==> src/rtl/sram_dualport_init.sv <==
// Simple-dual-port SRAM with per-byte write enables and a sweep that writes INIT_VAL to every word after reset or clear_i.
// Read latency is 1 edge (2 with OUT_REG); client requests are ignored while busy_o is high.
module sram_dualport_init #(
    parameter int              WIDTH    = 32,
    parameter int              DEPTH    = 16,
    parameter int              ADDR_W   = $clog2(DEPTH),
    parameter int              BE_W     = WIDTH / 8,
    parameter int              RDW_MODE = 0,
    parameter int              OUT_REG  = 0,
    parameter logic [WIDTH-1:0] INIT_VAL = '0
) (
    input  logic              clk_i,
    input  logic              rst_i,
    input  logic              clear_i,
    output logic              busy_o,
    input  logic              wen_i,
    input  logic [BE_W-1:0]   be_i,
    input  logic [ADDR_W-1:0] waddr_i,
    input  logic [WIDTH-1:0]  data_i,
    input  logic              ren_i,
    input  logic [ADDR_W-1:0] raddr_i,
    output logic [WIDTH-1:0]  data_o,
    output logic              valid_o
);

    typedef enum logic {ST_SWEEP, ST_IDLE} state_t;

    localparam logic [ADDR_W-1:0] LAST_ADDR = ADDR_W'(DEPTH - 1);
    localparam logic [ADDR_W:0]   DEPTH_L   = DEPTH[ADDR_W:0];

    state_t              r_state;
    logic [ADDR_W-1:0]   r_ptr;
    logic                r_busy;
    logic [WIDTH-1:0]    r_mem [DEPTH];
    logic                r_rd_vld;
    logic [WIDTH-1:0]    r_rd_dat;

    logic                w_idle;
    logic                w_waddr_ok;
    logic                w_raddr_ok;
    logic                w_wr_ok;
    logic                w_rd_ok;
    logic                w_rdw_hit;
    logic [WIDTH-1:0]    w_old;
    logic [WIDTH-1:0]    w_merged;
    logic [WIDTH-1:0]    w_rd_word;

    assign w_idle     = (r_state == ST_IDLE);
    assign w_waddr_ok = ({1'b0, waddr_i} < DEPTH_L);
    assign w_raddr_ok = ({1'b0, raddr_i} < DEPTH_L);
    assign w_wr_ok    = w_idle && wen_i && w_waddr_ok;
    assign w_rd_ok    = w_idle && ren_i;
    assign w_old      = w_raddr_ok ? r_mem[raddr_i] : '0;
    // An invalid read address can never match an accepted write, so the bypass needs no extra guard.
    assign w_rdw_hit  = (RDW_MODE != 0) && w_wr_ok && (waddr_i == raddr_i);
    assign w_rd_word  = w_rdw_hit ? w_merged : w_old;
    assign busy_o     = r_busy;

    always_comb begin
        w_merged = w_old;
        for (int k = 0; k < BE_W; k++) begin
            if (be_i[k]) begin
                w_merged[8*k +: 8] = data_i[8*k +: 8];
            end
        end
    end

    always_ff @(posedge clk_i or posedge rst_i) begin
        if (rst_i) begin
            r_state <= ST_SWEEP;
            r_ptr   <= '0;
            r_busy  <= 1'b1;
        end else begin
            case (r_state)
                ST_SWEEP: begin
                    if (r_ptr == LAST_ADDR) begin
                        r_state <= ST_IDLE;
                        r_ptr   <= '0;
                        r_busy  <= 1'b0;
                    end else begin
                        r_ptr <= r_ptr + 1'b1;
                    end
                end
                ST_IDLE: begin
                    if (clear_i) begin
                        r_state <= ST_SWEEP;
                        r_ptr   <= '0;
                        r_busy  <= 1'b1;
                    end
                end
            endcase
        end
    end

    // Storage has no reset; its contents are defined only by the sweep.
    always_ff @(posedge clk_i) begin
        if (r_state == ST_SWEEP) begin
            r_mem[r_ptr] <= INIT_VAL;
        end else if (w_wr_ok) begin
            for (int k = 0; k < BE_W; k++) begin
                if (be_i[k]) begin
                    r_mem[waddr_i][8*k +: 8] <= data_i[8*k +: 8];
                end
            end
        end
    end

    always_ff @(posedge clk_i or posedge rst_i) begin
        if (rst_i) begin
            r_rd_vld <= 1'b0;
            r_rd_dat <= '0;
        end else begin
            r_rd_vld <= w_rd_ok;
            if (w_rd_ok) begin
                r_rd_dat <= w_rd_word;
            end
        end
    end

    generate
        if (OUT_REG != 0) begin : g_out_reg
            logic             r_out_vld;
            logic [WIDTH-1:0] r_out_dat;

            always_ff @(posedge clk_i or posedge rst_i) begin
                if (rst_i) begin
                    r_out_vld <= 1'b0;
                    r_out_dat <= '0;
                end else begin
                    r_out_vld <= r_rd_vld;
                    if (r_rd_vld) begin
                        r_out_dat <= r_rd_dat;
                    end
                end
            end

            assign valid_o = r_out_vld;
            assign data_o  = r_out_dat;
        end else begin : g_no_out_reg
            assign valid_o = r_rd_vld;
            assign data_o  = r_rd_dat;
        end
    endgenerate

endmodule

==> config.mk <==
export PLATFORM = ihp-sg13g2
export DESIGN_NAME = sram_dualport_init
export DESIGN_NICKNAME = d
export VERILOG_FILES = /design/src/rtl/sram_dualport_init.sv
export SDC_FILE = /design/constraint.sdc
export NUM_CORES = 1
export LEC_CHECK = 0
export ABC_AREA = 0
export BUFFER_PORTS_ARGS = -buffer_cell sg13g2_buf_2
export CORE_UTILIZATION = 45
export DETAILED_ROUTE_END_ITERATION = 8
export PLACE_DENSITY_LB_ADDON = 0.1
export SLEW_MARGIN = 15
export SYNTH_ARGS = -nofsm -noshare
export SYNTH_HDL_FRONTEND = slang
export SYNTH_SLANG_ARGS = --single-unit
==> constraint.sdc <==
create_clock -name clk_i -period 1.4 [get_ports clk_i]
set_clock_uncertainty 0.15 [all_clocks]
set_input_delay 0.07 -clock clk_i [delete_from_list [all_inputs] [get_ports clk_i]]
set_output_delay 0.07 -clock clk_i [all_outputs]
set_load 0.01 [all_outputs]
==> results_dict.tcl, run 1 <==
set metrics [dict create \
    run_status "complete, but fails checks" \
    violations "max-fanout violations, negative setup slack" \
    avgSynthCellArea_um2 22.64 \
    dieArea_um2 135700 \
    ir_drop_mv 18.92 \
    ys_seq_area_share_pct 53.96 \
    wl_metal4_um 1241 \
    grt_overflow 0 \
    power_mw 52.46 \
    grt_max_degree 17 \
    io_buffers 82 \
    routedWlPerCell_um 32.57 \
    ys.warnings.count 1 \
    htreeDepth 4 \
    syn-instance-count 2210 \
    slowest_stage "mux2_2" \
    vias 17650 \
    drive_above_1_share_pct 18.15 \
    utilization_pct 55.50 \
    fin_hold_ws_ps 119.7 \
    ys_ff_latch 551 \
    maxSlewHeadroom_pct 86.36 \
    antenna_found_initial 0 \
    powerDensity_nw_per_um2 862.8 \
    core_um2 109600 \
    stdcell_count 3058 \
    dp.cells 2918 \
    rows 87 \
    final_cell_mix "550 x dfrbpq_1, 525 x mux2_1, 512 x tiehi, 191 x nand2b_1, 163 x buf_2" \
    die_h_um 368.4 \
    ys_types 36 \
    path_common_cell "buf_8" \
    cts_tree "built" \
    ant_nets 0 \
    final_common_cell "dfrbpq_1" \
    p_leak_nw 3525 \
    criticalPathCategory "reg2reg" \
    hold_path_class "in2reg" \
    numCtsBuffers 86 \
    vias_per_cell 5.770 \
    metal2_length_um 50080 \
    clock_sinks 551 \
    drt_iter0_drc 631 \
    finalSetupViolCount 508 \
    start_util_pct 45.67 \
    syn2layout_area_growth_pct 21.54 \
    max_slew.worst_pin.slew_ps 342.1 \
    max_stage_delay_ps 250 \
    fanout_violations 1 \
    layout_min_cycle_time_ps 1524 \
    nNetsFinal 3097 \
    worst_slack_ps -123.7 \
    finalMaxSlewViolations 0 \
    totalWireLength_um 99600 \
    synthFlopType "dfrbpq_1" \
    timing.critical_path.buf_inv 4 \
    crit_chain "inv_8 -> nor3_2 -> buf_8 -> buf_2 -> mux2_2 -> nor2_2 -> buf_8 -> mux2_1" \
    grt_pass1_wl_um 148200 \
    max_cap_viol_count 0 \
    cp_max_fo 8 \
    ios 83 \
    die_w_um 368.4 \
    rsz0062_at_grt "yes" \
    cp.required_ps 1470 \
    fin_crit_sh_pct 108.8 \
    place_congestion 0.4832 \
    synthesis.area_um2 50030 \
    dr.pass1.iters 5 \
    cp-start-kind "flip-flop" \
    clkTransAtPathRegs_ps 20 \
    clock_path_buffers 3 \
    wl_metal3_um 48200 \
    grt_usage_pct 9.549 \
    path_delay_family "multiplexers" \
    dp_slack_ps -242.6 \
    fmax_ghz 0.6563 \
    grt_pass1_vias 19320 \
    drc_errors 0 \
    critPathArrivalTime_ps 1590 \
    diodes 0 \
    cts_root_buffer "buf_16" \
    well_tap_count 0 \
    end_kind "flip-flop" \
    dpl.hpwl_um 71850 \
    filler_cell_count 5639 \
    hold_viol 0 \
    clkLatencyLatePin_ps 340 \
]
[metal layers]
layer | share of wire, % | track usage (%) | vias to the layer above
Metal3 | 48 | 16.99 | 190
Metal2 | 50 | 21.52 | 8107
Metal5 | 0.072 | 0 | -
Metal4 | 1.2 | 0.02166 | 6
Metal1 | - | - | 9343
[flip-flops by register name, summed over array words and instances, names as in the netlist]
signal and count:
r_mem 512, data_o 32, r_ptr 4, busy_o 1, r_state 1, valid_o 1
[Yosys cell counts, types with 4 or more instances]
cell	number	area share, %
nand4_1	38	0.83
nor2b_1	9	0.16
nor2_1	20	0.29
nand3_1	85	1.5
nor2_2	60	1.3
a21oi_1	49	0.89
buf_16	5	0.45
o21ai_1	140	2.5
nand2_1	99	1.4
and2_1	37	0.67
buf_8	111	5.2
buf_4	60	1.7
nand2b_2	4	0.12
dfrbpq_1	551	54
nand2b_1	191	3.5
a22oi_1	64	1.4
buf_2	60	1.1
buf_1	9	0.13
mux2_2	16	0.64
inv_1	18	0.20
a221oi_1	13	0.38
mux4_1	26	2.0
nor2b_2	7	0.18
mux2_1	525	19
[layout make-up]
cell class                      count  area [um^2]  area share [%]
Timing Repair Buffer              484         6935           11.40
Inverter                           20        125.2          0.2059
Multi-Input combinational cell   1393        18630           30.64
Clock inverter                      1        5.443        0.008952
Tie cell                          512         3716           6.111
Sequential cell                   551        26990           44.40
Clock buffer                       97         4400           7.236
[worst paths after layout]
path	depth (start not counted)	end	slack, ps	from
worst max register to register	8	r_mem[5][9]$_DFFE_PP_	-120	r_state$_DFF_PP0_
worst min-delay path	5	data_o[29]$_DFFE_PP0P_	120	raddr_i[1]
max in group asynchronous	5	data_o[3]$_DFFE_PP0P_	410	rst_i
worst max-delay path	8	r_mem[5][9]$_DFFE_PP_	-120	r_state$_DFF_PP0_
worst min register to register	2	data_o[28]$_DFFE_PP0P_	150	data_o[28]$_DFFE_PP0P_
min in group asynchronous	4	data_o[23]$_DFFE_PP0P_	330	rst_i
[worst register-to-register path: stages, from the launching register on]
cell and delay (ps):
dfrbpq_2 210, inv_8 30, nor3_2 140, buf_8 130, buf_2 90, mux2_2 250
nor2_2 110, buf_8 120, mux2_1 170
[stage by stage]
step           setup TNS, ps  instance area (um^2)
2_1_floorplan              0                 53740
3_3_place_gp          -62550                 55490
3_5_place_dp          -63140                 55490
4_1_cts               -30940                 60730
5_1_grt               -51370                 60800
6_report              -35460                 60800
[kinds of logic after synthesis]
logic type      share of synthesized area (%)
simple gates                            10.17
other cells                           0.01451
flops                                   53.96
xor+xnor                              0.05803
mux                                     21.66
compound gates                          5.243
buf+inv                                 8.893
[report_power, final]
part / total (mW) / switching, mW / internal, mW
logic: 10.1 / 4.22 / 5.91
clock network: 15.0 / 4.90 / 10.1
registers: 27.4 / 1.20 / 26.2
[repair_timing]
action / 4_1_cts / 5_1_grt
hold buffers: 35 / 0
pin swaps: 10 / 4
setup buffers: 5 / 11
resized for setup: 38 / 11
setup endpoints to repair: 534 / 515
hold endpoints to repair: 490 / 0
Note: power is estimated with default switching activity, not from simulation.
==> inputs of run 2 (changes only) <==
==> constraint.sdc (replaced) <==
create_clock -name clk_i -period 1.4 [get_ports clk_i]
set_clock_uncertainty 0.15 [all_clocks]
set_input_delay 0.14 -clock clk_i [delete_from_list [all_inputs] [get_ports clk_i]]
set_output_delay 0.14 -clock clk_i [all_outputs]
set_load 0.01 [all_outputs]
==> run 2 against run 1 <==
  * First-iteration DRC count fell by 0.32%
  * Fmax rose by 1.8%
  * Via count rose by 0.22%
  * Critical path type unchanged
  * Global-route usage fell by 0.058 points
  * Critical path depth did not move
  * The flow still finishes with violations (max-fanout violations, negative setup slack)
  * Critical endpoint is now r_mem[8][3]$_DFFE_PP_
  * Die area did not move
  * Non-clock buffer count rose by 26
  * Count of clock-buffer cells in the layout did not move
  * Combinational power barely moved
  * Design area rose by 0.68%
  * Sequential cell count did not move
  * Cell count rose by 0.85%
==> results_dict.tcl, run 2 (synthesized netlist as in run 1, its figures left out) <==
set metrics [dict create \
    run_status "complete, but fails checks" \
    violations "max-fanout violations, negative setup slack" \
    start_util_pct 45.67 \
    dr.pass1.iters 5 \
    totalWireLength_um 98450 \
    numCtsBuffers 86 \
    combPwrFrac_pct 19.2 \
    filler_cell_count 5637 \
    grt_pass1_vias 19480 \
    ios 83 \
    routedWlPerCell_um 31.92 \
    antenna_found_initial 0 \
    rows 87 \
    critPathArrivalTime_ps 1570 \
    vias 17690 \
    io_buffers 82 \
    drt_iter0_drc 629 \
    htreeDepth 4 \
    clockPowerShare_pct 28.6 \
    cp-start-kind "flip-flop" \
    die_w_um 368.4 \
    p_sw_share_pct 19.62 \
    layout_min_cycle_time_ps 1497 \
    fmax_ghz 0.6681 \
    criticalPathCategory "reg2reg" \
    end_kind "flip-flop" \
    ant_nets 0 \
    drive_above_1_share_pct 18.55 \
    syn2layout_area_growth_pct 22.37 \
    place_congestion 0.4859 \
    powerDensity_nw_per_um2 856.2 \
    nNetsFinal 3123 \
    finalMaxSlewViolations 0 \
    maxSlewHeadroom_pct 85.32 \
    largest-register "r_mem" \
    core_um2 109600 \
    fin_crit_sh_pct 106.9 \
    max_slew.worst_pin.slew_ps 368.2 \
    cp_max_fo 8 \
    dieArea_um2 135700 \
    internal_power_mw 42.13 \
    clock_sinks 551 \
    fanout_violations 1 \
    final_common_cell "dfrbpq_1" \
    clkTransAtPathRegs_ps 20 \
    power_mw 52.42 \
    grt_max_degree 17 \
    wl_metal3_um 46960 \
    max_cap_viol_count 0 \
    worst_slack_ps -96.79 \
    well_tap_count 0 \
    p_seq_share_pct 52.2 \
    finalSetupViolCount 429 \
    p_leak_nw 3506 \
    hold_viol 0 \
    metal2_length_um 50510 \
    vias_per_cell 5.734 \
    fin_hold_ws_ps 49.61 \
    ir_drop_mv 19.23 \
    p_switching_mw 10.28 \
    final_cell_mix "550 x dfrbpq_1, 525 x mux2_1, 512 x tiehi, 191 x nand2b_1, 169 x buf_8" \
    cts_root_buffer "buf_16" \
    dpl.hpwl_um 71760 \
    clkLatencyLatePin_ps 340 \
    clock_path_buffers 3 \
    cp.required_ps 1470 \
    drc_errors 0 \
    die_h_um 368.4 \
    hold_path_class "in2reg" \
    wl_metal4_um 969 \
    grt_usage_pct 9.491 \
    diodes 0 \
    cts_tree "built" \
    rsz0062_at_grt "yes" \
    grt_pass1_wl_um 147700 \
    largest_reg_flops 512 \
    grt_overflow 0 \
]
run 2: cell count changes in the layout (fill, tap and decap cells not counted), moves of 3 or more:
| cell | delta |
|---|---|
| buf_16 | -3 |
| dlygate4sd3_1 | -5 |
| and2_1 | -8 |
| buf_4 | +3 |
| buf_8 | +23 |
| and2_2 | +8 |
| buf_2 | -13 |
| buf_1 | +21 |
run 2: critical path: stages, from the launching register on:
cell and delay [ps]:
dfrbpq_2 210, inv_8 30, nor3_2 140, buf_8 130
buf_8 80, mux2_2 250, nor2_2 100, buf_8 110
mux2_1 160
run 2: final cells by class:
cell class,count,area (um^2),area share (%)
Timing Repair Buffer,510,7337,11.99
Clock buffer,97,4400,7.187
Inverter,20,125.2,0.2045
Sequential cell,551,26990,44.09
Clock inverter,1,5.443,0.008891
Tie cell,512,3716,6.070
Multi-Input combinational cell,1393,18640,30.45
run 2: power groups by stage:
stage | Clock [mW] | Combinational, mW | Sequential, mW
after floorplan | 0 | 7.69 | 27.2
after global placement | 0 | 9.80 | 27.5
after detailed placement | 0 | 9.90 | 27.6
after CTS | 15.1 | 10.1 | 27.4
after global routing | 15.7 | 10.9 | 27.6
final | 15.0 | 10.1 | 27.4
run 2: metrics by stage:
| stage | util, % | cell area (um^2) | TNS (ps) | instances | setup WS, ps |
|---|---|---|---|---|---|
| 3_3_place_gp | 50.99 | 55860 | -59480 | 2939 | -182.2 |
| 3_5_place_dp | 50.99 | 55860 | -66950 | 2939 | -203.4 |
| 6_report | 55.88 | 61220 | -24660 | 3084 | -96.79 |
| 4_1_cts | 55.61 | 60920 | -37600 | 3072 | -126.5 |
| 5_1_grt | 55.88 | 61220 | -68130 | 3084 | -196.9 |
| 2_1_floorplan | - | 53740 | 0 | 2721 | 7.842 |
run 2: path summary, 6_finish.rpt:
kind,start,to,slack (ps),cells after the start
max reg2reg,r_state$_DFF_PP0_,r_mem[8][3]$_DFFE_PP_,-100,8
max,r_state$_DFF_PP0_,r_mem[8][3]$_DFFE_PP_,-100,8
min reg2reg,data_o[28]$_DFFE_PP0P_,data_o[28]$_DFFE_PP0P_,150,2
min in group asynchronous,rst_i,r_state$_DFF_PP0_,130,3
min,data_i[13],r_mem[6][13]$_DFFE_PP_,50,4
max in group asynchronous,rst_i,r_ptr[1]$_DFFE_PP0P_,800,4
run 2: per-layer routing:
| metal | vias to the layer above | share of wire, % | track usage, % |
|---|---|---|---|
| Metal5 | - | 0.013 | 0 |
| Metal3 | 132 | 48 | 16.59 |
| Metal1 | 9411 | - | - |
| Metal4 | 2 | 0.98 | 0.08972 |
| Metal2 | 8140 | 51 | 21.70 |
run 2: what timing repair did:
action                                 CTS  global route
endpoints found under the hold margin   81            29
pin swaps                               10             5
setup endpoints to repair              532           526
setup buffers                           10             7
gates resized for setup                 32            30
hold buffers                            25             5
==> inputs of run 3 (changes only) <==
--- a/config.mk
+++ b/config.mk
@@ -9,6 +9,7 @@
 export BUFFER_PORTS_ARGS = -buffer_cell sg13g2_buf_2
 export CORE_UTILIZATION = 45
 export DETAILED_ROUTE_END_ITERATION = 8
+export MAX_ROUTING_LAYER = Metal4
 export PLACE_DENSITY_LB_ADDON = 0.1
 export SLEW_MARGIN = 15
 export SYNTH_ARGS = -nofsm -noshare
==> run 3 against run 2 <==
  * Combinational power hardly changed
  * Fmax is 0.12% lower
  * Sequential share of layout area hardly changed
  * Total power hardly changed
  * Design area hardly changed
  * Register-to-register slack hardly changed
  * Cell count stayed put
  * Setup slack worse by 1.8 ps
  * Worst hold slack better by 4.4 ps
  * The run still ends with max-fanout violations, negative setup slack unresolved
  * Core utilization hardly changed
  * Critical endpoint unchanged
==> results_dict.tcl, run 3 (synthesized netlist as in run 1, its figures left out) <==
set metrics [dict create \
    run_status "complete, but fails checks" \
    violations "max-fanout violations, negative setup slack" \
    final_cell_mix "550 x dfrbpq_1, 525 x mux2_1, 512 x tiehi, 191 x nand2b_1, 170 x buf_8" \
    max_stage_delay_ps 250 \
    start_util_pct 45.67 \
    cts_tree "built" \
    fin_crit_sh_pct 107.0 \
    critPathArrivalTime_ps 1570 \
    cp-start-kind "flip-flop" \
    dpl.hpwl_um 71760 \
    slowest_stage "mux2_2" \
    utilization_pct 55.93 \
    clock_path_buffers 3 \
    layout_min_cycle_time_ps 1499 \
    vias 17730 \
    p_sw_share_pct 19.58 \
    finalSetupViolCount 462 \
    core_um2 109600 \
    filler_cell_count 5631 \
    die_w_um 368.4 \
    rows 87 \
    grt_pass1_wl_um 148200 \
    fanout_violations 1 \
    clkLatencyLatePin_ps 340 \
    dp_slack_ps -203.4 \
    max_cap_viol_count 0 \
    path_common_cell "buf_8" \
    clock_sinks 551 \
    max_slew.worst_pin.slew_ps 347.9 \
    largest-register "r_mem" \
    dr.pass1.iters 5 \
    hold_viol 0 \
    grt_overflow 0 \
    cp_max_fo 8 \
    die_h_um 368.4 \
    routedWlPerCell_um 31.94 \
    dieArea_um2 135700 \
    antenna_found_initial 0 \
    p_leak_nw 3506 \
    internal_power_mw 42.15 \
    end_kind "flip-flop" \
    well_tap_count 0 \
    htreeDepth 4 \
    grt_max_degree 17 \
    p_switching_mw 10.27 \
    diodes 0 \
    place_congestion 0.6009 \
    combPwrFrac_pct 19.3 \
    rsz0062_at_grt "yes" \
    maxSlewHeadroom_pct 86.13 \
    timing.critical_path.buf_inv 4 \
    numCtsBuffers 86 \
    powerDensity_nw_per_um2 855.5 \
    cp.required_ps 1470 \
    p_seq_share_pct 52.2 \
    final_common_cell "dfrbpq_1" \
    ir_drop_mv 19.32 \
    ios 83 \
    fmax_ghz 0.6673 \
    finalMaxSlewViolations 0 \
    worst_slack_ps -98.58 \
    path_delay_family "multiplexers" \
    crit_chain "inv_8 -> nor3_2 -> buf_8 -> buf_8 -> mux2_2 -> nor2_2 -> buf_8 -> mux2_1" \
    nNetsFinal 3123 \
    grt_pass1_vias 19590 \
    clockPowerShare_pct 28.5 \
    hold_path_class "in2reg" \
    io_buffers 82 \
    grt_usage_pct 13.09 \
    drc_errors 0 \
    criticalPathCategory "reg2reg" \
    syn2layout_area_growth_pct 22.46 \
    largest_reg_flops 512 \
    cts_root_buffer "buf_16" \
    totalWireLength_um 98510 \
    clkTransAtPathRegs_ps 20 \
    ant_nets 0 \
    vias_per_cell 5.748 \
    drt_iter0_drc 560 \
    drive_above_1_share_pct 18.58 \
]
-- run 3: changes by cell type in the layout (fill, tap and decap cells not counted) --
cell / delta
buf_1: -1
buf_16: +1
buf_4: -1
buf_8: +1
-- run 3: power by group through the flow --
| stage | logic, mW | clock network (mW) | registers, mW |
|---|---|---|---|
| final | 10.1 | 14.9 | 27.4 |
| after global routing | 10.9 | 15.7 | 27.6 |
| after detailed placement | 9.90 | 0 | 27.6 |
| after floorplan | 7.69 | 0 | 27.2 |
| after global placement | 9.80 | 0 | 27.5 |
| after CTS | 10.1 | 15.1 | 27.4 |
-- run 3: path summary, 6_finish.rpt --
kind,slack [ps],cells after the start,endpoint,from
max in group asynchronous,820,4,r_ptr[1]$_DFFE_PP0P_,rst_i
min in group asynchronous,110,3,r_state$_DFF_PP0_,rst_i
min,50,4,r_mem[13][0]$_DFFE_PP_,data_i[0]
max,-100,8,r_mem[8][3]$_DFFE_PP_,r_state$_DFF_PP0_
min reg2reg,150,2,data_o[7]$_DFFE_PP0P_,data_o[7]$_DFFE_PP0P_
max reg2reg,-100,8,r_mem[8][3]$_DFFE_PP_,r_state$_DFF_PP0_
-- run 3: timing repair --
action	4_1_cts	5_1_grt
hold buffers	25	5
hold endpoints to repair	81	26
setup endpoints to repair	532	526
gates resized for setup	32	34
setup buffers	10	8
cloned	0	0
pin swaps	10	7
-- run 3: worst min-delay path: stages --
cell and delay, ps:
buf_2 60, and2_2 110, buf_1 80, mux2_1 110
-- run 3: per-layer routing --
metal / vias to the layer above / wire, um / global-route usage [%] / share of wire [%]
Metal3: 146 / 46960 / 16.60 / 48
Metal2: 8167 / 50750 / 21.68 / 52
Metal1: 9414 / - / - / -
Metal4: 0 / 805 / 0.08972 / 0.82
Metal5: - / 0 / - / 0
-- run 3: stage by stage --
| step | cell area, um^2 | setup TNS, ps | power, mW | std cells | hold WS [ps] |
|---|---|---|---|---|---|
| 5_1_grt | 61270 | -68430 | 54.19 | 3084 | -1.562 |
| 3_5_place_dp | 55860 | -66950 | 37.47 | 2939 | 144.1 |
| 4_1_cts | 60920 | -37600 | 52.60 | 3072 | 1.344 |
| 2_1_floorplan | 53740 | 0 | 34.88 | 2721 | 71.38 |
| 3_3_place_gp | 55860 | -59480 | 37.26 | 2939 | 143.0 |
| 6_report | 61270 | -26730 | 52.42 | 3084 | 54.04 |
-- run 3: area by class of cell --
cell class              count  area, um^2  share of cell area [%]
flip-flops and latches    551       26990                   44.06
multi-input cells        1393       18640                   30.43
repair buffers            510        7385                   12.05
clock buffers              97        4400                   7.182
tie cells                 512        3716                   6.065
inverters                  20       125.2                  0.2043
clock inverters             1       5.443                0.008884
